The PDK used here is IHP SG13G2 with a modified .lib file: the timing, capacitance and power values were changed, while the .lef, .gds and wire RC files are unchanged. All results below are for the modified .lib, and differ from what the original PDK gives.

`config.mk`:
```
export PLATFORM = ihp-sg13g2
export DESIGN_NAME = dmem_bus_bridge
export DESIGN_NICKNAME = d
export VERILOG_FILES = /design/src/rtl/dmem_bus_bridge_pkg.sv /design/src/rtl/dmem_bus_bridge_load_align_ext.sv /design/src/rtl/dmem_bus_bridge.sv
export SDC_FILE = /design/constraint.sdc
export NUM_CORES = 1
export LEC_CHECK = 0
export BUFFER_PORTS_ARGS = -buffer_cell sg13g2_buf_2
export CAP_MARGIN = 20
export CORE_MARGIN = 35
export CORE_UTILIZATION = 45
export CTS_CLUSTER_SIZE = 5
export DETAILED_ROUTE_END_ITERATION = 12
export HOLD_SLACK_MARGIN = 0.15
export LIB_FILES = /design/modified/sg13g2_stdcell_typ_1p20V_25C.lib
export PLACE_DENSITY = 0.83
export RECOVER_POWER = 25
export SETUP_SLACK_MARGIN = 0.3
export SLEW_MARGIN = 20
export SYNTH_ARGS = -nofsm -noshare
export SYNTH_HDL_FRONTEND = slang
export SYNTH_SLANG_ARGS = --single-unit
```
`constraint.sdc`:
```
create_clock -name clk -period 1.45 [get_ports clk]
set_clock_uncertainty 0.2 [all_clocks]
set_input_delay 0.0725 -clock clk [delete_from_list [all_inputs] [get_ports clk]]
set_output_delay 0.0725 -clock clk [all_outputs]
set_load 0.01 [all_outputs]
```
`src/rtl/dmem_bus_bridge_pkg.sv`:
```
// Shared constants and helpers for the MEM-stage data-bus bridge.
// Access-size decode, byte enables, lane replication, alignment check.
package dmem_bus_bridge_pkg;

    localparam logic [2:0] BT_B  = 3'b000;
    localparam logic [2:0] BT_H  = 3'b001;
    localparam logic [2:0] BT_W  = 3'b010;
    localparam logic [2:0] BT_BU = 3'b100;
    localparam logic [2:0] BT_HU = 3'b101;

    localparam logic [1:0] ST_IDLE   = 2'd0;
    localparam logic [1:0] ST_REQ    = 2'd1;
    localparam logic [1:0] ST_WAIT_R = 2'd2;
    localparam logic [1:0] ST_DONE   = 2'd3;

    localparam int TIMEOUT_CYCLES_DEF = 255;

    // bit1 set covers W plus the 011/110/111 encodings
    function automatic logic is_word(input logic [2:0] bt);
        return bt[1];
    endfunction

    function automatic logic is_half(input logic [2:0] bt);
        return !bt[1] && bt[0];
    endfunction

    function automatic logic misaligned(input logic [2:0] bt,
                                        input logic [1:0] a);
        logic m;
        m = 1'b0;
        if (is_word(bt))
            m = |a;
        else if (is_half(bt))
            m = a[0];
        return m;
    endfunction

    function automatic logic [3:0] byte_en(input logic [2:0] bt,
                                           input logic [1:0] a);
        logic [3:0] be;
        if (is_word(bt))
            be = 4'b1111;
        else if (is_half(bt))
            be = 4'b0011 << a;
        else
            be = 4'b0001 << a;
        return be;
    endfunction

    function automatic logic [31:0] lane_wdata(input logic [2:0]  bt,
                                               input logic [31:0] w);
        logic [31:0] d;
        if (is_word(bt))
            d = w;
        else if (is_half(bt))
            d = {2{w[15:0]}};
        else
            d = {4{w[7:0]}};
        return d;
    endfunction

endpackage

```
`src/rtl/dmem_bus_bridge_load_align_ext.sv`:
```
// Load lane select and sign/zero extension, purely combinational.
// Shared by the bus bridge and any future cache fill path.
module load_align_ext
    import dmem_bus_bridge_pkg::*;
(
    input  logic [31:0] rdata,
    input  logic [1:0]  addr,
    input  logic [2:0]  byt_typ,
    output logic [31:0] ext
);

    logic [31:0] sh;
    logic        sgn;

    // shift the addressed lane down to bit 0, then extend it
    always_comb begin
        sh  = rdata >> {addr, 3'b000};
        sgn = !byt_typ[2];
        if (is_word(byt_typ))
            ext = rdata;
        else if (is_half(byt_typ))
            ext = {{16{sgn & sh[15]}}, sh[15:0]};
        else
            ext = {{24{sgn & sh[7]}}, sh[7:0]};
    end

endmodule

```
`src/rtl/dmem_bus_bridge.sv`:
```
// MEM-stage to req/gnt/rvalid data-bus bridge with pipeline stall.
// Optional watchdog enabled by defining BUS_TIMEOUT_EN.
module dmem_bus_bridge
    import dmem_bus_bridge_pkg::*;
#(
    parameter int ADDR_W         = 32,
    parameter int WORD_W         = 32,
    parameter int TIMEOUT_CYCLES = TIMEOUT_CYCLES_DEF
) (
    input  logic              clk,
    input  logic              rst_n,
    input  logic              req_valid,
    input  logic              req_wen,
    input  logic [ADDR_W-1:0] req_addr,
    input  logic [WORD_W-1:0] req_wdata,
    input  logic [2:0]        req_byt_typ,
    output logic              stall,
    output logic              rsp_valid,
    output logic [WORD_W-1:0] rsp_rdata,
    output logic              misalign_err,
    output logic              bus_err,
    output logic              bus_req,
    output logic              bus_we,
    output logic [ADDR_W-1:0] bus_addr,
    output logic [3:0]        bus_be,
    output logic [WORD_W-1:0] bus_wdata,
    input  logic              bus_gnt,
    input  logic              bus_rvalid,
    input  logic [WORD_W-1:0] bus_rdata
);

    logic [1:0]        state_q, state_d;
    logic              wen_q, wen_d;
    logic [ADDR_W-1:0] addr_q, addr_d;
    logic [2:0]        bt_q, bt_d;
    logic [3:0]        be_q, be_d;
    logic [WORD_W-1:0] wd_q, wd_d;
    logic [WORD_W-1:0] rdata_q, rdata_d;
    logic              err_q, err_d;
    logic [WORD_W-1:0] ext_word;
    logic              stall_c, mis_c;

`ifdef BUS_TIMEOUT_EN
    localparam int CNT_W = 16;
    logic [CNT_W-1:0] cnt_q, cnt_d;
    logic             tmo;
    assign tmo = (cnt_q == CNT_W'(TIMEOUT_CYCLES - 1));
`endif

    load_align_ext u_ext (
        .rdata   (bus_rdata),
        .addr    (addr_q[1:0]),
        .byt_typ (bt_q),
        .ext     (ext_word)
    );

    // next-state, capture and stall decode
    always_comb begin
        state_d = state_q;
        wen_d   = wen_q;
        addr_d  = addr_q;
        bt_d    = bt_q;
        be_d    = be_q;
        wd_d    = wd_q;
        rdata_d = rdata_q;
        err_d   = err_q;
        stall_c = 1'b0;
        mis_c   = 1'b0;
`ifdef BUS_TIMEOUT_EN
        cnt_d   = cnt_q;
`endif
        unique case (state_q)
            ST_IDLE: begin
                if (req_valid) begin
                    if (misaligned(req_byt_typ, req_addr[1:0])) begin
                        mis_c = 1'b1;
                    end else begin
                        stall_c = 1'b1;
                        state_d = ST_REQ;
                        wen_d   = req_wen;
                        addr_d  = req_addr;
                        bt_d    = req_byt_typ;
                        be_d    = byte_en(req_byt_typ, req_addr[1:0]);
                        wd_d    = lane_wdata(req_byt_typ, req_wdata);
                        err_d   = 1'b0;
`ifdef BUS_TIMEOUT_EN
                        cnt_d   = '0;
`endif
                    end
                end
            end
            ST_REQ: begin
                stall_c = 1'b1;
`ifdef BUS_TIMEOUT_EN
                cnt_d = cnt_q + 1'b1;
`endif
                if (bus_gnt) begin
                    state_d = wen_q ? ST_DONE : ST_WAIT_R;
`ifdef BUS_TIMEOUT_EN
                    cnt_d = '0;
                end else if (tmo) begin
                    state_d = ST_DONE;
                    err_d   = 1'b1;
                    if (!wen_q)
                        rdata_d = '0;
`endif
                end
            end
            ST_WAIT_R: begin
                stall_c = 1'b1;
`ifdef BUS_TIMEOUT_EN
                cnt_d = cnt_q + 1'b1;
`endif
                if (bus_rvalid) begin
                    rdata_d = ext_word;
                    state_d = ST_DONE;
`ifdef BUS_TIMEOUT_EN
                end else if (tmo) begin
                    rdata_d = '0;
                    err_d   = 1'b1;
                    state_d = ST_DONE;
`endif
                end
            end
            ST_DONE: begin
                state_d = ST_IDLE;
            end
            default: begin
                state_d = ST_IDLE;
            end
        endcase
    end

    // state and captured-request registers
    always_ff @(posedge clk or negedge rst_n) begin
        if (!rst_n) begin
            state_q <= ST_IDLE;
            wen_q   <= 1'b0;
            addr_q  <= '0;
            bt_q    <= '0;
            be_q    <= '0;
            wd_q    <= '0;
            rdata_q <= '0;
            err_q   <= 1'b0;
        end else begin
            state_q <= state_d;
            wen_q   <= wen_d;
            addr_q  <= addr_d;
            bt_q    <= bt_d;
            be_q    <= be_d;
            wd_q    <= wd_d;
            rdata_q <= rdata_d;
            err_q   <= err_d;
        end
    end

`ifdef BUS_TIMEOUT_EN
    // watchdog counter for REQ / WAIT_R residency
    always_ff @(posedge clk or negedge rst_n) begin
        if (!rst_n)
            cnt_q <= '0;
        else
            cnt_q <= cnt_d;
    end
    assign bus_err = (state_q == ST_DONE) && err_q;
`else
    assign bus_err = 1'b0;
`endif

    // comb outputs are forced low while reset is held
    assign stall        = stall_c & rst_n;
    assign misalign_err = mis_c & rst_n;

    assign bus_req   = (state_q == ST_REQ);
    assign bus_we    = wen_q;
    assign bus_addr  = {addr_q[ADDR_W-1:2], 2'b00};
    assign bus_be    = be_q;
    assign bus_wdata = wd_q;
    assign rsp_valid = (state_q == ST_DONE) && !wen_q;
    assign rsp_rdata = rdata_q;

endmodule

```
`ihp-sg13g2_excerpts/config.mk`:
```
# Excerpt of ihp-sg13g2/config.mk
# The design's config.mk overrides what is set with ?=.
export DONT_USE_CELLS += \
sg13g2_lgcp_1 \
sg13g2_sighold \
sg13g2_slgcp_1 \
sg13g2_dfrbp_2
export CORE_MARGIN ?= 17.5
export PLACE_DENSITY ?= 0.65
export MIN_ROUTING_LAYER    ?= Metal2
export MAX_ROUTING_LAYER    ?= Metal5
```
`ihp-sg13g2_excerpts/tech.lef`:
```
# Excerpt of ihp-sg13g2/lef/sg13g2_tech.lef
LAYER Metal1
  TYPE ROUTING ;
  DIRECTION HORIZONTAL ;
  PITCH 0.42 ;
  WIDTH 0.16 ;
END Metal1
LAYER Metal2
  TYPE ROUTING ;
  DIRECTION VERTICAL ;
  PITCH 0.48 ;
  WIDTH 0.20 ;
END Metal2
LAYER Metal3
  TYPE ROUTING ;
  DIRECTION HORIZONTAL ;
  PITCH 0.42 ;
  WIDTH 0.20 ;
END Metal3
LAYER Metal4
  TYPE ROUTING ;
  DIRECTION VERTICAL ;
  PITCH 0.48 ;
  WIDTH 0.20 ;
END Metal4
LAYER Metal5
  TYPE ROUTING ;
  DIRECTION HORIZONTAL ;
  PITCH 0.42 ;
  WIDTH 0.20 ;
END Metal5
# Excerpt of ihp-sg13g2/lef/sg13g2_stdcell.lef
SITE CoreSite
  CLASS CORE ;
  SIZE 0.48 BY 3.78 ;
END CoreSite
```
`ihp-sg13g2_excerpts/setRC.tcl`:
```
# Excerpt of ihp-sg13g2/setRC.tcl
# Resistance in kohm and capacitance in pF, per um of wire. Final timing uses extracted values instead.
set_layer_rc -layer Metal2 -resistance 2.53519E-03 -capacitance 1.69121E-04
set_layer_rc -layer Metal3 -resistance 1.54329E-03 -capacitance 1.82832E-04
set_layer_rc -layer Metal4 -resistance 6.31424E-04 -capacitance 1.66454E-04
set_layer_rc -layer Metal5 -resistance 6.84051E-04 -capacitance 8.57431E-05
set_wire_rc -signal -resistance 2.07259E-03 -capacitance 1.73072E-04
set_wire_rc -clock -resistance 2.48603E-03 -capacitance 1.44812E-04
```
`ihp-sg13g2_excerpts/modified/cells.lib`:
```
/* modified .lib (not the original values) */
/* An excerpt, not the whole library; the values are the modified ones that the flow read. Cells:
   for some kinds of gate, the type with the most instances after synthesis of run 1. It also covers
   part of the worst setup path after synthesis of run 1. Delay tables are given for some arcs of
   that path, cut to the rows and columns near its slews and loads. Where several tables fit an
   arc's edges, the slowest sets its delay; tables that set no delay on this path are left out. The
   other tables are samples, cut to their first index points. Other cells, attributes and tables are
   omitted. */
/* /design/modified/sg13g2_stdcell_typ_1p20V_25C.lib (modified) */
library (sg13g2_stdcell_typ_1p20V_25C) {
  delay_model : table_lookup;
  capacitive_load_unit (1,pf);
  leakage_power_unit : "1pW";
  time_unit : "1ns";
  voltage_unit : "1V";
  nom_voltage : 1.2;
  power_lut_template (POWER_7x7ds1) {
    variable_1 : input_transition_time;
    variable_2 : total_output_net_capacitance;
  }
  lu_table_template (TIMING_DELAY_7x7ds1) {
    variable_1 : input_net_transition;
    variable_2 : total_output_net_capacitance;
  }
  power_lut_template (passive_POWER_7x1ds1) {
    variable_1 : input_transition_time;
  }
  cell (sg13g2_a22oi_1) {
    area : 10.8486;
    cell_leakage_power : 163.861;
    pin (Y) {
      direction : "output";
      function : "!((A1*A2)+(B1*B2))";
      timing () {
        related_pin : "A1";
        timing_sense : negative_unate;
        timing_type : combinational;
        cell_rise (TIMING_DELAY_7x7ds1) {
          index_1 ("0.0186, 0.0966, 0.174");
          index_2 ("0.001, 0.0234");
          values ( \
            "0.037312, 0.128029", \
            "0.0565993, 0.151011", \
            "0.0680688, 0.17014" \
          );
        }
      }
    }
    pin (A1) {
      direction : "input";
      capacitance : 0.00347604;
      rise_capacitance : 0.00345024;
      fall_capacitance : 0.00350185;
    }
    pin (A2) {
      direction : "input";
      capacitance : 0.00346717;
      rise_capacitance : 0.00352471;
      fall_capacitance : 0.00340965;
    }
    pin (B1) {
      direction : "input";
      capacitance : 0.00340241;
      rise_capacitance : 0.00355606;
      fall_capacitance : 0.00324878;
    }
    pin (B2) {
      direction : "input";
      capacitance : 0.00337724;
      rise_capacitance : 0.00344824;
      fall_capacitance : 0.00330624;
    }
  }
  cell (sg13g2_and2_1) {
    area : 9.072;
    cell_leakage_power : 187.15;
    pin (X) {
      direction : "output";
      function : "(A*B)";
      timing () {
        related_pin : "A";
        timing_sense : positive_unate;
        timing_type : combinational;
        cell_rise (TIMING_DELAY_7x7ds1) {
          index_1 ("0.0186, 0.0966, 0.174");
          index_2 ("0.001, 0.0234");
          values ( \
            "0.0411044, 0.0837508", \
            "0.0610621, 0.104312", \
            "0.0741588, 0.117921" \
          );
        }
      }
    }
    pin (A) {
      direction : "input";
      capacitance : 0.00274596;
      rise_capacitance : 0.00274792;
      fall_capacitance : 0.002744;
    }
    pin (B) {
      direction : "input";
      capacitance : 0.00273901;
      rise_capacitance : 0.00279666;
      fall_capacitance : 0.00268136;
    }
  }
  cell (sg13g2_buf_1) {
    area : 7.2576;
    cell_leakage_power : 126.865;
    pin (X) {
      direction : "output";
      function : "A";
    }
    pin (A) {
      direction : "input";
      capacitance : 0.00269343;
      rise_capacitance : 0.00272835;
      fall_capacitance : 0.00265852;
    }
  }
  cell (sg13g2_buf_4) {
    area : 14.5152;
    pin (X) {
      direction : "output";
      function : "A";
      timing () {
        related_pin : "A";
        timing_sense : positive_unate;
        timing_type : combinational;
        cell_rise (TIMING_DELAY_7x7ds1) {
          index_1 ("0.0186, 0.0966, 0.174");
          index_2 ("0.001, 0.0936");
          values ( \
            "0.0609419, 0.125966", \
            "0.0968033, 0.162844", \
            "0.122179, 0.190347" \
          );
        }
      }
    }
    pin (A) {
      direction : "input";
      capacitance : 0.00440556;
      rise_capacitance : 0.00459245;
      fall_capacitance : 0.00421868;
    }
  }
  cell (sg13g2_dfrbpq_1) {
    area : 48.9888;
    cell_leakage_power : 484.99;
    pin (Q) {
      direction : "output";
      function : "IQ";
      timing () {
        related_pin : "CLK";
        timing_sense : non_unate;
        timing_type : rising_edge;
        cell_rise (TIMING_DELAY_7x7ds1) {
          index_1 ("0.0186, 0.0966, 0.174");
          index_2 ("0.001, 0.0234");
          values ( \
            "0.126613, 0.17946", \
            "0.157045, 0.210359", \
            "0.177837, 0.231053" \
          );
        }
      }
    }
    pin (CLK) {
      direction : "input";
      capacitance : 0.00357289;
      rise_capacitance : 0.00383046;
      fall_capacitance : 0.00327238;
      internal_power () {
        rise_power (passive_POWER_7x1ds1) {
          index_1 ("0.0186, 0.0966, 0.174");
          values ( \
            "0.0156865, 0.0151379, 0.0151754" \
          );
        }
      }
    }
    pin (D) {
      direction : "input";
      capacitance : 0.00183131;
      rise_capacitance : 0.00181829;
      fall_capacitance : 0.00184434;
    }
    pin (RESET_B) {
      direction : "input";
      capacitance : 0.00656179;
      rise_capacitance : 0.0065746;
      fall_capacitance : 0.00655111;
    }
    ff (IQ,IQN) {
      clear : "RESET_B'";
      clocked_on : "CLK";
      next_state : "D";
    }
  }
  cell (sg13g2_inv_1) {
    area : 5.4432;
    cell_leakage_power : 124.746;
    pin (Y) {
      direction : "output";
      function : "!(A)";
      timing () {
        related_pin : "A";
        timing_sense : negative_unate;
        timing_type : combinational;
        cell_rise (TIMING_DELAY_7x7ds1) {
          index_1 ("0.0186, 0.0966, 0.174");
          index_2 ("0.001, 0.0234");
          values ( \
            "0.0168631, 0.0696155", \
            "0.0326634, 0.104451", \
            "0.0405566, 0.132045" \
          );
        }
      }
    }
    pin (A) {
      direction : "input";
      capacitance : 0.00272408;
      rise_capacitance : 0.00277324;
      fall_capacitance : 0.00267492;
    }
  }
  cell (sg13g2_mux2_1) {
    area : 18.144;
    cell_leakage_power : 234.022;
    pin (X) {
      direction : "output";
      function : "(!S*A0)+(S*A1)";
      timing () {
        related_pin : "S";
        timing_sense : negative_unate;
        timing_type : combinational;
        when : "(A0 * !A1)";
        cell_fall (TIMING_DELAY_7x7ds1) {
          index_1 ("0.0186, 0.0966");
          index_2 ("0.001, 0.0234");
          values ( \
            "0.0914806, 0.135091", \
            "0.113515, 0.157078" \
          );
        }
      }
      internal_power () {
        related_pin : "S";
        rise_power (POWER_7x7ds1) {
          index_1 ("0.0186, 0.0966");
          index_2 ("0.001, 0.0234, 0.039");
          values ( \
            "0.00798756, 0.00832249, 0.00834669", \
            "0.00790718, 0.00822512, 0.00827651" \
          );
        }
      }
    }
    pin (A0) {
      direction : "input";
      capacitance : 0.00364252;
      rise_capacitance : 0.00369814;
      fall_capacitance : 0.00358688;
    }
    pin (A1) {
      direction : "input";
      capacitance : 0.00377884;
      rise_capacitance : 0.00383424;
      fall_capacitance : 0.00372344;
    }
    pin (S) {
      direction : "input";
      capacitance : 0.00661591;
      rise_capacitance : 0.00667653;
      fall_capacitance : 0.00655528;
    }
  }
  cell (sg13g2_nand2_1) {
    area : 7.2576;
    cell_leakage_power : 76.3709;
    pin (Y) {
      direction : "output";
      function : "!(A*B)";
    }
    pin (A) {
      direction : "input";
      capacitance : 0.00349198;
      rise_capacitance : 0.00354244;
      fall_capacitance : 0.00344151;
    }
    pin (B) {
      direction : "input";
      capacitance : 0.00360353;
      rise_capacitance : 0.0037462;
      fall_capacitance : 0.00346084;
    }
  }
  cell (sg13g2_nand3_1) {
    area : 9.072;
    pin (Y) {
      direction : "output";
      function : "!(A*B*C)";
      timing () {
        related_pin : "A";
        timing_sense : negative_unate;
        timing_type : combinational;
        cell_fall (TIMING_DELAY_7x7ds1) {
          index_1 ("0.0186, 0.0966");
          index_2 ("0.001, 0.0234");
          values ( \
            "0.0426117, 0.174836", \
            "0.067338, 0.210569" \
          );
        }
      }
    }
    pin (A) {
      direction : "input";
      capacitance : 0.00348452;
      rise_capacitance : 0.00352805;
      fall_capacitance : 0.003441;
    }
    pin (B) {
      direction : "input";
      capacitance : 0.00364148;
      rise_capacitance : 0.00376904;
      fall_capacitance : 0.00351392;
    }
    pin (C) {
      direction : "input";
      capacitance : 0.0036048;
      rise_capacitance : 0.0037513;
      fall_capacitance : 0.00345829;
    }
  }
  cell (sg13g2_nor2b_1) {
    area : 9.072;
    cell_leakage_power : 156.31;
    pin (Y) {
      direction : "output";
      function : "!(A+!B_N)";
    }
    pin (A) {
      direction : "input";
      capacitance : 0.00382976;
      rise_capacitance : 0.00392657;
      fall_capacitance : 0.00373295;
    }
    pin (B_N) {
      direction : "input";
      capacitance : 0.00296837;
      rise_capacitance : 0.00300793;
      fall_capacitance : 0.00292882;
    }
  }
  cell (sg13g2_nor3_1) {
    area : 9.072;
    pin (Y) {
      direction : "output";
      function : "!(A+B+C)";
      timing () {
        related_pin : "C";
        timing_sense : negative_unate;
        timing_type : combinational;
        cell_rise (TIMING_DELAY_7x7ds1) {
          index_1 ("0.0186, 0.0966");
          index_2 ("0.001, 0.0234, 0.039");
          values ( \
            "0.0280347, 0.130511, 0.200184", \
            "0.0407633, 0.145513, 0.21546" \
          );
        }
      }
    }
    pin (A) {
      direction : "input";
      capacitance : 0.00394438;
      rise_capacitance : 0.00389087;
      fall_capacitance : 0.00399788;
    }
    pin (B) {
      direction : "input";
      capacitance : 0.00395916;
      rise_capacitance : 0.00394657;
      fall_capacitance : 0.00397176;
    }
    pin (C) {
      direction : "input";
      capacitance : 0.00379738;
      rise_capacitance : 0.0038988;
      fall_capacitance : 0.00369596;
    }
  }
  cell (sg13g2_o21ai_1) {
    area : 9.072;
    cell_leakage_power : 181.095;
    pin (Y) {
      direction : "output";
      function : "!((A1+A2)*B1)";
      timing () {
        related_pin : "A1";
        timing_sense : negative_unate;
        timing_type : combinational;
        cell_rise (TIMING_DELAY_7x7ds1) {
          index_1 ("0.0186, 0.0966, 0.174");
          index_2 ("0.001, 0.0234, 0.039");
          values ( \
            "0.0407733, 0.136412, 0.2019", \
            "0.0581625, 0.15618, 0.22184", \
            "0.0694692, 0.173097, 0.238997" \
          );
        }
      }
      internal_power () {
        related_pin : "B1";
        rise_power (POWER_7x7ds1) {
          index_1 ("0.0186, 0.0966, 0.174");
          index_2 ("0.001, 0.0234, 0.039");
          values ( \
            "0.00210589, 0.0027445, 0.00273502", \
            "0.00191518, 0.002451, 0.00249946", \
            "0.00209956, 0.00227113, 0.00244068" \
          );
        }
      }
    }
    pin (A1) {
      direction : "input";
      capacitance : 0.00421444;
      rise_capacitance : 0.00433023;
      fall_capacitance : 0.00409865;
    }
    pin (A2) {
      direction : "input";
      capacitance : 0.00417575;
      rise_capacitance : 0.00440942;
      fall_capacitance : 0.00394207;
    }
    pin (B1) {
      direction : "input";
      capacitance : 0.00401204;
      rise_capacitance : 0.00412453;
      fall_capacitance : 0.00389955;
    }
  }
  cell (sg13g2_or2_1) {
    area : 9.072;
    cell_leakage_power : 160.853;
    pin (X) {
      direction : "output";
      function : "(A+B)";
    }
    pin (A) {
      direction : "input";
      capacitance : 0.00274031;
      rise_capacitance : 0.00272982;
      fall_capacitance : 0.00275079;
    }
    pin (B) {
      direction : "input";
      capacitance : 0.0025498;
      rise_capacitance : 0.00260735;
      fall_capacitance : 0.00249225;
    }
  }
  cell (sg13g2_or4_1) {
    area : 14.5152;
    pin (X) {
      direction : "output";
      function : "(A+B+C+D)";
      timing () {
        related_pin : "C";
        timing_sense : positive_unate;
        timing_type : combinational;
        cell_rise (TIMING_DELAY_7x7ds1) {
          index_1 ("0.0186, 0.0966");
          index_2 ("0.001, 0.0234, 0.039");
          values ( \
            "0.0341351, 0.0703345, 0.0939157", \
            "0.0554953, 0.0920695, 0.115661" \
          );
        }
      }
    }
    pin (A) {
      direction : "input";
      capacitance : 0.00287251;
      rise_capacitance : 0.00288713;
      fall_capacitance : 0.00285789;
    }
    pin (B) {
      direction : "input";
      capacitance : 0.00277184;
      rise_capacitance : 0.0028108;
      fall_capacitance : 0.00273289;
    }
    pin (C) {
      direction : "input";
      capacitance : 0.00273547;
      rise_capacitance : 0.00279206;
      fall_capacitance : 0.0026789;
    }
    pin (D) {
      direction : "input";
      capacitance : 0.00264434;
      rise_capacitance : 0.00276009;
      fall_capacitance : 0.00252859;
    }
  }
  cell (sg13g2_tielo) {
    area : 7.2576;
    cell_leakage_power : 102.391;
    pin (L_LO) {
      direction : "output";
      function : "0";
    }
  }
}
```
# results with the modified .lib
== Cells and area after synthesis of run 1, for the excerpt's cell types ==
{| class="wikitable"
|+ Cells by type
! cell type !! count !! area of all instances (µm²)
|-
| dfrbpq_1 || 106 || 5192.8
|-
| mux2_1 || 75 || 1360.8
|-
| nand2_1 || 56 || 406.4
|-
| buf_1 || 49 || 355.6
|-
| o21ai_1 || 45 || 408.2
|-
| nand3_1 || 37 || 335.7
|-
| a22oi_1 || 31 || 336.3
|-
| and2_1 || 13 || 117.9
|-
| inv_1 || 13 || 70.8
|-
| or2_1 || 9 || 81.6
|-
| nor2b_1 || 8 || 72.6
|-
| buf_4 || 6 || 87.1
|-
| nor3_1 || 5 || 45.4
|-
| or4_1 || 1 || 14.5
|-
| tielo || 1 || 7.3
|-
| types not in the excerpt (16) || 72 || 958.0
|-
| total || 527 || 9851.0
|}

== Slew, load and delay along the worst setup path after synthesis of run 1 ==
Ideal clock, no wire load.

* Path kind: register to register
* Clock arrival at the launching flip-flop: 0.0000 ns

{| class="wikitable"
|+ Arcs
! cell type !! arc !! edge in and out !! slew at the input (ns) !! fanout !! output load (pF) !! cell delay (ns)
|-
| dfrbpq_1 || CLK to Q || rise to rise || 0.0000 || 3 || 0.0152 || 0.1528
|-
| buf_4 || A to X || rise to rise || 0.0580 || 10 || 0.0633 || 0.1231
|-
| mux2_1 || S to X || rise to fall || 0.0679 || 3 || 0.0106 || 0.1241
|-
| nor3_1 || C to Y || fall to rise || 0.0371 || 1 || 0.0028 || 0.0393
|-
| or4_1 || C to X || rise to rise || 0.0396 || 1 || 0.0046 || 0.0457
|-
| buf_4 || A to X || rise to rise || 0.0181 || 7 || 0.0258 || 0.0781
|-
| buf_4 || A to X || rise to rise || 0.0366 || 10 || 0.0353 || 0.0934
|-
| nand3_1 || A to Y || rise to fall || 0.0449 || 1 || 0.0018 || 0.0561
|}

* Data arrival time: 0.7125 ns
* Required time: 1.1476 ns
* Setup slack: 0.4351 ns

# results with the modified .lib
==> results of run 1 <==
[state kept, by name, summed over array words and instances (netlist names)]
register   flops
addr_q        32
bus_be         4
state_q        2
rsp_rdata     32
bus_we         1
bt_q           3
bus_wdata     32
[power by group through the flow]
stage | clock (uW) | combinational, uW | sequential [uW]
6_report | 3160 | 6660 | 8970
5_1_grt | 3270 | 7010 | 9050
4_1_cts | 3130 | 4250 | 8940
3_5_place_dp | 0 | 3930 | 8950
3_3_place_gp | 0 | 3800 | 8920
2_1_floorplan | 0 | 2240 | 8920
[synth_stat cells (all sizes together)]
cell,n,share of area
mux2,75,0.14
dfrbpq,106,0.53
tielo,1,0.00074
a22oi,31,0.034
or4,1,0.0015
nor2,5,0.0041
nand2b,11,0.010
a21o,2,0.0026
buf,74,0.089
or2,9,0.0083
nor2b,9,0.0087
o21ai,45,0.041
a221oi,2,0.0029
nand3,37,0.034
and4,1,0.0015
inv,14,0.0079
nand3b,2,0.0026
and3,1,0.0013
and2,13,0.012
nor3,5,0.0046
nand2,56,0.041
nand4,3,0.0033
a21oi,22,0.020
or3,2,0.0026
[repair_timing]
item	in CTS	in global routing
hold buffers	153	155
gates resized for setup	9	16
setup endpoints to repair	41	53
setup buffers	4	3
endpoints found under the hold margin	166	151
pin swaps	3	1
[metrics by stage]
| stage | instances | util | cell area (um2) |
|---|---|---|---|
| finish | 1070 | 0.816 | 17300 |
| CTS | 912 | 0.696 | 14800 |
| floorplan | 529 | - | 9870 |
| global placement | 732 | 0.537 | 11400 |
| global route | 1070 | 0.816 | 17300 |
| detailed placement | 732 | 0.537 | 11400 |
[worst paths after layout]
kind	startpoint	end	cells past startpoint
min	req_addr[1]	addr_q[1]	2
max in group asynchronous	rst_n	rsp_rdata[20]	4
min in group asynchronous	rst_n	bus_be[0]	3
max	req_byt_typ[1]	bus_be[3]	8
max reg2reg	state_q[0]	bus_wdata[13]	7
min reg2reg	bus_be[2]	bus_be[2]	2
[worst register-to-register path, stage delays in order (launching register included)]
cell	delay [ns]
dfrbpq_1	0.18
nor2_2	0.08
nand4_1	0.17
buf_2	0.15
buf_4	0.11
buf_4	0.10
nand2_1	0.08
o21ai_1	0.06
[cell families after synthesis]
group                  Yosys count  synth area share
multiplexers                    75             0.138
buffers and inverters           88            0.0969
other                            1          0.000737
AND/OR/NAND/NOR                155             0.136
flip-flops                     106             0.527
AO/OA/AOI/OAI                  102             0.101
[final cells by class]
cell class	count	area (um2)
Timing Repair Buffer	592	7520
Inverter	14	78.0
Sequential cell	106	5200
Clock buffer	23	804
Tie cell	3	21.8
Fill cell	653	3920
Multi-Input combinational cell	332	3700
[routing by layer]
| layer | wire (um) | up-vias |
|---|---|---|
| Metal1 | - | 2978 |
| Metal5 | 162 | - |
| Metal2 | 21600 | 3445 |
| Metal4 | 4310 | 24 |
| Metal3 | 17200 | 551 |
==> metrics.md, run 1 <==
| Metric | Value |
|---|---|
| Tapcells | `0` |
| Sequential area share after synthesis | `0.527` |
| Root buffer cell | `buf_8` |
| Worst slew pin tran | `about 0.27 ns` |
| TNS Setup | `0 ns` |
| Total number of vias | `approximately 7,000` |
| CP cell instances | `buf_2 > buf_1 > dlygate4sd3_1 > buf_1 > nor2_1 > and4_1 > o21ai_1 > nand4_1` |
| Setup slack after layout | `0.175 ns` |
| Ratio of cells with drive above 1 in the final layout | `0.214` |
| Period utilization | `0.879` |
| Max-slew headroom | `0.891` |
| Via density per instance | `6.54` |
| Sw Share | `0.237` |
| Metal4 Use GR | `0.00153` |
| Die width | `218 um` |
| Critical Path Fanout Max | `6` |
| Setup violators final | `0` |
| CP most frequent cell | `buf_1` |
| Largest net degree at the start of global routing | `17` |
| Clock-pin slew on the worst setup and hold paths | `0.03 ns` |
| Nets@finish | `~1,200` |
| DRT iter0 DRCs | `approximately 710` |
| Clock Power Share | `0.168` |
| CP top delay family | `buffers and inverters` |
| Internal reg-to-reg setup slack | `0.23 ns` |
| Status | `finished with violations` |
| Crit path buffers/inverters | `4` |
| Power Total | `18,800 uW` |
| GR Util Metal2 | `0.232` |
| Mapped Cells | `~530` |
| Gr ovfl total | `0` |
| Layout area overhead | `75.8%` |
| HPWL Detailed | `22.9 mm` |
| Worst setup SP type | `input pin` |
| Endpoint type of the worst setup path | `flip-flop` |
| Max-fanout violation count | `1` |
| Most frequent cells in the layout | `308 x dlygate4sd3_1, 194 x buf_2, 104 x dfrbpq_1` |
| Clock period minus final worst setup slack | `between 1 and 1.5 ns` |
| Synthesis Warnings | `1` |
| Clk Latency, worst-skew pair | `~0.27 ns` |
| DP Worst Slack | `0.218 ns` |
| TritonCTS Sinks | `~110` |
| Slew Viols, Final | `0` |
| Ports | `between 200 and 250` |
| Synth unique cells | `31` |
| Core ar. | `about 21,000 um2` |
| Max cap viols | `0` |
| Fin. Hold Viols | `4` |
| Worst hold slack | `-0.202 ns` |
| Crit path required time | `~1.4 ns` |
| Initial Util | `0.464` |
| Die H | `~220 um` |
| RSZ-0062 raised after global routing | `no` |
| Initial antenna violation count | `1` |
| Worst hold path class | `input pin to flip-flop` |
| Global-route wire length before repair | `a little under 50 mm` |
| Drt wl/cell | `40.5 um` |
| Mapped Area | `around 10000 um2` |
| Antenna viol nets, final | `0` |
| Total GRT Usage | `0.0915` |
| Die area | `approximately 48,000 um2` |
| Max Root-Sink Buffers | `2` |
| PD cells | `1080 nW/um2` |
| Commonest non-fill, non-tap cell in the layout | `dlygate4sd3_1` |
| H-tree depth | `4` |
| Pint | `between 10,000 and 15,000 uW` |
| GP Congestion | `0.598` |
| CTS tree | `built` |
| Max VDD drop | `a little over 20,000 uV` |
| Layer with the highest usage | `Metal2` |
| Number of global-route vias before repair | `approximately 5,800` |
| FMAX | `roughly 800 MHz` |
| #FFs+latches synth | `106` |
| Static Leak | `roughly 0.64 uW` |
| Largest stage delay, worst path | `between 0.4 and 0.5 ns` |
| DR DRC count | `0` |
| CP max-delay cell | `dlygate4sd3_1` |
| WP data arrival | `approximately 1.2 ns` |
| Diode count | `0` |
| Failing checks | `hold timing, fanout limit` |
| Mean Syn Cell Area | `between 15 and 20 um2` |
| Critical path class | `input pin to flip-flop` |
| Reg power frac | `0.477` |
| Metal3 usage | `0.141` |
| Pre-antenna DRT Iters | `5` |
| Switching power | `4460 uW` |
| TritonCTS buffer count | `17` |
| Combinational share of power | `0.355` |
| Number of cell rows | `38` |
| I/O Buffers | `between 200 and 250` |
| WL final | `between 40 and 50 mm` |
Power figures use the tool's default switching activity.
==> run 2: changes to the inputs <==
CORE_MARGIN = not set   (was 35)
# results with the modified .lib
==> run 2 against run 1 <==
Against the previous run: largest power group unchanged; the run still ends with hold timing, fanout limit unresolved; sequential power about the same; clock power about the same; routed wire length decreased by 9.6%; clock-buffer cell count unchanged; sequential share of layout area about the same; critical path type is now flip-flop to flip-flop; cell area about the same.
==> metrics.md, run 2 (synthesis gave the netlist of run 1 again) <==
| Metric | Value |
|---|---|
| Initial Util | `0.465 (was 0.464)` |
| Commonest non-fill, non-tap cell in the layout | `dlygate4sd3_1 (unchanged)` |
| GP Congestion | `0.610 (was 0.598)` |
| Most frequent cells in the layout | `311 x dlygate4sd3_1, 196 x buf_2, 104 x dfrbpq_1 (was 308 x dlygate4sd3_1, 194 x buf_2, 104 x dfrbpq_1)` |
| Die area | `33,500 um2 (was 47,500 um2)` |
| Max-slew headroom | `0.898 (was 0.891)` |
| HPWL Detailed | `18.8 mm (was 22.9 mm)` |
| Fillers | `629 (was 653)` |
| Hold path cells | `2 (unchanged)` |
| Nets@finish | `1,168 (was 1,171)` |
| FMAX | `816 MHz (was 785 MHz)` |
| Total GRT Usage | `0.117 (was 0.0915)` |
| Slew Viols, Final | `0 (unchanged)` |
| Fin util | `0.819 (was 0.816)` |
| Die width | `183 um (was 218 um)` |
| Switching power | `4300 uW (was 4460 uW)` |
| Antenna viol nets, final | `0 (unchanged)` |
| Hold path endpoint | `addr_q[1] (unchanged)` |
| Status | `finished with violations (unchanged)` |
| TritonCTS buffer count | `17 (unchanged)` |
| Failing checks | `hold timing, fanout limit (unchanged)` |
| Sw Share | `0.231 (was 0.237)` |
| Clk Latency, worst-skew pair | `0.27 ns (about the same)` |
| TNS Setup | `0 ns (unchanged)` |
| Static Leak | `0.643 uW (was 0.638 uW)` |
| Power Total | `18,600 uW (was 18,800 uW)` |
| Crit path required time | `1.42 ns (was 1.38 ns)` |
| WL final | `39.1 mm (was 43.3 mm)` |
| PD cells | `1070 nW/um2 (was 1080 nW/um2)` |
| Endpoint type of the worst setup path | `flip-flop (unchanged)` |
| Clock period minus final worst setup slack | `1.23 ns (was 1.27 ns)` |
| Internal reg-to-reg setup slack | `0.22 ns (was 0.23 ns)` |
| # placed instances | `729 (was 732)` |
| Tapcells | `0 (unchanged)` |
| Reg2reg path depth | `8 (was 7)` |
| Worst setup SP type | `flip-flop (was input pin)` |
| Worst hold path class | `input pin to flip-flop (unchanged)` |
| Setup violators final | `0 (unchanged)` |
| Total number of vias | `6,854 (was 6,998)` |
| Core ar. | `21,200 um2 (about the same)` |
| Max VDD drop | `22,200 uV (was 20,600 uV)` |
| Critical path class | `flip-flop to flip-flop (was input pin to flip-flop)` |
| Via density per instance | `6.42 (was 6.54)` |
| Clock-pin slew on the worst setup and hold paths | `0.03 ns (about the same)` |
| I/O Buffers | `207 (unchanged)` |
| Gr ovfl total | `0 (unchanged)` |
| Number of global-route vias before repair | `5,635 (was 5,763)` |
| Pint | `14,300 uW (about the same)` |
| Worst Hold Launch | `req_addr[1] (unchanged)` |
| Fin. Hold Viols | `6 (was 4)` |
| Root buffer cell | `buf_8 (unchanged)` |
| Layout area overhead | `75.9% (was 75.8%)` |
| Clock Power Share | `0.169 (was 0.168)` |
| Worst slew pin tran | `0.256 ns (was 0.273 ns)` |
| Worst hold slack | `-0.208 ns (was -0.202 ns)` |
| Max cap viols | `0 (unchanged)` |
| Initial antenna violation count | `0 (was 1)` |
| RSZ-0062 raised after global routing | `yes (was no)` |
| Critical Path Fanout Max | `8 (was 6)` |
| Global-route wire length before repair | `43.9 mm (was 48.4 mm)` |
| H-tree depth | `4 (unchanged)` |
| Diode count | `0 (unchanged)` |
| DR DRC count | `0 (unchanged)` |
| Drt wl/cell | `36.7 um (was 40.5 um)` |
| RR Endpoint | `bus_wdata[30] (was bus_wdata[13])` |
| DRT iter0 DRCs | `742 (was 705)` |
| Pre-antenna DRT Iters | `4 (was 5)` |
| Period utilization | `0.845 (was 0.879)` |
| TritonCTS Sinks | `106 (unchanged)` |
| Reg power frac | `0.483 (was 0.477)` |
| Die H | `183 um (was 218 um)` |
| CTS tree | `built (unchanged)` |
| Max Root-Sink Buffers | `2 (unchanged)` |
| WP data arrival | `1.19 ns (was 1.21 ns)` |
| Ratio of cells with drive above 1 in the final layout | `0.215 (was 0.214)` |
| Number of cell rows | `38 (unchanged)` |
| Largest net degree at the start of global routing | `17 (unchanged)` |
| R2R Path Start | `state_q[0] (unchanged)` |
| Combinational share of power | `0.348 (was 0.355)` |
| Ports | `211 (unchanged)` |
| Max-fanout violation count | `1 (unchanged)` |
| Non-filler cells, final | `1,067 (was 1,070)` |
## run 2: cell count changes in the layout (fill, tap and decap cells not counted)
| cell | before | now |
|---|---|---|
| buf_1 | 84 | 79 |
| buf_4 | 12 | 7 |
| dlygate4sd3_1 | 308 | 311 |
| buf_2 | 194 | 196 |
| buf_8 | 1 | 3 |
| inv_1 | 13 | 12 |
| inv_2 | 1 | 2 |
## run 2: worst max-delay path by stage
stage                     slack, ns             to   startpoint
after global routing           0.18  bus_wdata[30]   state_q[0]
after global placement         0.29     addr_q[13]  req_addr[0]
after CTS                      0.30     addr_q[24]   state_q[1]
after detailed placement       0.24  bus_wdata[29]  req_addr[0]
final                          0.22  bus_wdata[30]   state_q[0]
after floorplan                0.44  rsp_rdata[21]    addr_q[0]
## run 2: cell type report
class / instances / area, um2 / area share
flip-flops and latches: 106 / 5200 / 0.300
repair buffers: 589 / 7520 / 0.434
multi-input cells: 332 / 3700 / 0.214
inverters: 14 / 79.8 / 0.00461
clock buffers: 23 / 804 / 0.0464
tie cells: 3 / 21.8 / 0.00126
## run 2: layer usage
metal / GRT usage / wire length (um) / vias to the layer above
Metal5: 0.000526 / 113 / -
Metal3: 0.170 / 15300 / 553
Metal1: - / - / 2965
Metal2: 0.304 / 19300 / 3320
Metal4: 0.00726 / 4370 / 16
## run 2: power groups by stage
| stage | sequential (uW) | clock (uW) | combinational (uW) |
|---|---|---|---|
| after CTS | 8960 | 3120 | 4080 |
| after floorplan | 8920 | 0 | 2240 |
| after global routing | 9060 | 3270 | 6770 |
| final | 8980 | 3150 | 6470 |
| after detailed placement | 8970 | 0 | 3780 |
| after global placement | 8960 | 0 | 3640 |
## run 2: critical path, cell delays in order, from the launching register on
cell and delay, ns:
dfrbpq_1 0.18, nor2_2 0.07, nand4_1 0.12, buf_2 0.11
buf_8 0.08, buf_1 0.12, buf_4 0.11, nand2_1 0.07
o21ai_1 0.07
## run 2: per-stage QoR
| stage | cell area, um2 | setup slack, ns | hold slack, ns |
|---|---|---|---|
| after CTS | 14700 | 0.298 | -0.231 |
| final | 17300 | 0.225 | -0.208 |
| after global routing | 17300 | 0.181 | -0.217 |
| after global placement | 11400 | 0.287 | 0.0180 |
| after floorplan | 9870 | 0.435 | -0.0489 |
| after detailed placement | 11400 | 0.240 | 0.0183 |
## run 2: what timing repair did
item / in CTS / in global routing
hold endpoints to repair: 151 / 150
setup buffers: 2 / 2
resized for setup: 4 / 13
endpoints found under the setup margin: 58 / 65
hold buffers: 152 / 159
pin swaps: 2 / 2
==> run 3: changes to the inputs <==
clock period = 1.2 ns   (was 1.45 ns; I/O delays follow)
# results with the modified .lib
==> run 3 against run 2 <==
Against the previous run: the run still ends with hold timing, fanout limit unresolved; first-iteration DRC count rose by 3.2%; combinational power rose by 23%; critical path depth is the same; worst setup slack got worse by 0.21 ns; hold slack better by 0.0027 ns.
==> metrics.md, run 3 (synthesis gave the netlist of run 1 again) <==
| Metric | Value |
|---|---|
| Max-fanout violation count | `1 (unchanged)` |
| Fillers | `607 (was 629)` |
| CTS tree | `built (unchanged)` |
| Gr ovfl total | `0 (unchanged)` |
| Die width | `183 um (unchanged)` |
| Clock-pin slew on the worst setup and hold paths | `0.03 ns (about the same)` |
| TNS Setup | `0 ns (unchanged)` |
| TritonCTS Sinks | `106 (unchanged)` |
| Number of cell rows | `38 (unchanged)` |
| Total number of vias | `6,825 (was 6,854)` |
| Ports | `211 (unchanged)` |
| Fin util | `0.827 (was 0.819)` |
| Static Leak | `0.627 uW (was 0.643 uW)` |
| Internal reg-to-reg setup slack | `0.03 ns (was 0.22 ns)` |
| Core ar. | `21,200 um2 (unchanged)` |
| Global-route wire length before repair | `48.5 mm (was 43.9 mm)` |
| FMAX | `~850 MHz` |
| I/O Buffers | `207 (unchanged)` |
| Die area | `33,500 um2 (unchanged)` |
| Clock Power Share | `0.174 (was 0.169)` |
| Slew Viols, Final | `0 (unchanged)` |
| Tapcells | `0 (unchanged)` |
| Initial Util | `0.465 (unchanged)` |
| Max cap viols | `0 (unchanged)` |
| Commonest non-fill, non-tap cell in the layout | `dlygate4sd3_1 (unchanged)` |
| Clk Latency, worst-skew pair | `0.27 ns (about the same)` |
| RSZ-0062 raised after global routing | `yes (unchanged)` |
| Ratio of cells with drive above 1 in the final layout | `0.273 (was 0.215)` |
| Pre-antenna DRT Iters | `5 (was 4)` |
| Reg power frac | `0.479 (was 0.483)` |
| Switching power | `5500 uW (was 4300 uW)` |
| Setup slack after layout | `0.0186 ns (was 0.225 ns)` |
| TritonCTS buffer count | `17 (unchanged)` |
| Largest net degree at the start of global routing | `17 (unchanged)` |
| HPWL Detailed | `19.0 mm (was 18.8 mm)` |
| Endpoint type of the worst setup path | `flip-flop (unchanged)` |
| DP Worst Slack | `0.0822 ns (was 0.240 ns)` |
| Max VDD drop | `17,700 uV (was 22,200 uV)` |
| PD cells | `1310 nW/um2 (was 1070 nW/um2)` |
| Fin. Hold Viols | `8 (was 6)` |
| Critical Path Fanout Max | `8 (unchanged)` |
| WL final | `39.7 mm (was 39.1 mm)` |
| Crit path required time | `1.18 ns (was 1.42 ns)` |
| Failing checks | `hold timing, fanout limit (unchanged)` |
| Most frequent cells in the layout | `231 x dlygate4sd3_1, 193 x buf_2, 114 x buf_1 (was 311 x dlygate4sd3_1, 196 x buf_2, 104 x dfrbpq_1)` |
| Clock period minus final worst setup slack | `~1.2 ns` |
| Worst setup SP type | `input pin (was flip-flop)` |
| Critical path class | `input pin to flip-flop (was flip-flop to flip-flop)` |
| WP data arrival | `1.16 ns (was 1.19 ns)` |
| Die H | `183 um (unchanged)` |
| DRT iter0 DRCs | `766 (was 742)` |
| H-tree depth | `4 (unchanged)` |
| Initial antenna violation count | `0 (unchanged)` |
| Worst hold path class | `input pin to flip-flop (unchanged)` |
| Pint | `17,400 uW (was 14,300 uW)` |
| Period utilization | `0.985` |
| DR DRC count | `0 (unchanged)` |
| Worst hold slack | `-0.205 ns (was -0.208 ns)` |
| Sw Share | `0.240 (was 0.231)` |
| Max Root-Sink Buffers | `2 (unchanged)` |
| Layout area overhead | `77.8% (was 75.9%)` |
| Nets@finish | `1,144 (was 1,168)` |
| Placement Cell Area | `11,600 um2 (was 11,400 um2)` |
| Setup violators final | `0 (unchanged)` |
| Number of global-route vias before repair | `5,983 (was 5,635)` |
| GP Congestion | `0.589 (was 0.610)` |
| Worst slew pin tran | `0.259 ns (was 0.256 ns)` |
| Total GRT Usage | `0.130 (was 0.117)` |
| Combinational share of power | `0.348 (about the same)` |
| Via density per instance | `6.49 (was 6.42)` |
| Status | `finished with violations (unchanged)` |
| Root buffer cell | `buf_8 (unchanged)` |
| Drt wl/cell | `37.7 um (was 36.7 um)` |
| Antenna viol nets, final | `0 (unchanged)` |
| Diode count | `0 (unchanged)` |
| Max-slew headroom | `0.897 (was 0.898)` |
| Final instance area | `17,500 um2 (was 17,300 um2)` |
-- run 3: cell count changes in the layout (fill, tap and decap cells not counted), sizes merged --
| cell | previous run | this run |
|---|---|---|
| buf | 301 | 364 |
| dlygate4sd2 | 0 | 2 |
| dlygate4sd3 | 311 | 231 |
-- run 3: area by class of cell --
class	count	area [um2]	share of cell area
clock buffers	32	869	0.0496
inverters	14	79.8	0.00456
multi-input cells	332	3810	0.218
flip-flops and latches	106	5200	0.297
tie cells	3	21.8	0.00124
repair buffers	565	7530	0.430
-- run 3: power by group through the flow --
stage               Combinational, uW  Clock [uW]  Sequential (uW)
floorplan                        2750           0            10800
global placement                 4480           0            10800
detailed placement               4630           0            10900
CTS                              5610        3920            10900
global route                     8330        4120            11100
finish                           7960        3980            11000
-- run 3: path summary, 6_finish.rpt --
check / from / end / depth (start not counted)
max: req_byt_typ[1] / bus_wdata[14] / 8
min: req_addr[1] / addr_q[1] / 2
max reg2reg: state_q[1] / addr_q[2] / 7
min reg2reg: bus_wdata[18] / bus_wdata[18] / 2
max in group asynchronous: rst_n / bus_wdata[31] / 4
min in group asynchronous: rst_n / rsp_rdata[15] / 3
-- run 3: routing by layer --
| metal | global-route usage | wire [um] |
|---|---|---|
| Metal2 | 0.356 | 19900 |
| Metal3 | 0.177 | 15300 |
| Metal4 | 0.00981 | 4470 |
| Metal5 | 0 | 0 |
-- run 3: metrics by stage --
step / std cells / power, uW
floorplan: 529 / 13500
global placement: 742 / 15300
detailed placement: 742 / 15500
CTS: 951 / 20400
global route: 1052 / 23500
finish: 1052 / 22900
-- run 3: timing repair --
item | 4_1_cts | 5_1_grt
setup endpoints to repair | 107 | 115
endpoints found under the hold margin | 197 | 177
resized for setup | 86 | 48
setup buffers | 18 | 27
hold buffers | 159 | 75
pin swaps | 14 | 23
-- run 3: critical path, cell delays in order --
cell           delay [ns]
buf_2                0.06
buf_2                0.11
inv_2                0.03
dlygate4sd3_1        0.41
buf_1                0.19
nand3_1              0.18
o21ai_1              0.06
o21ai_1              0.05
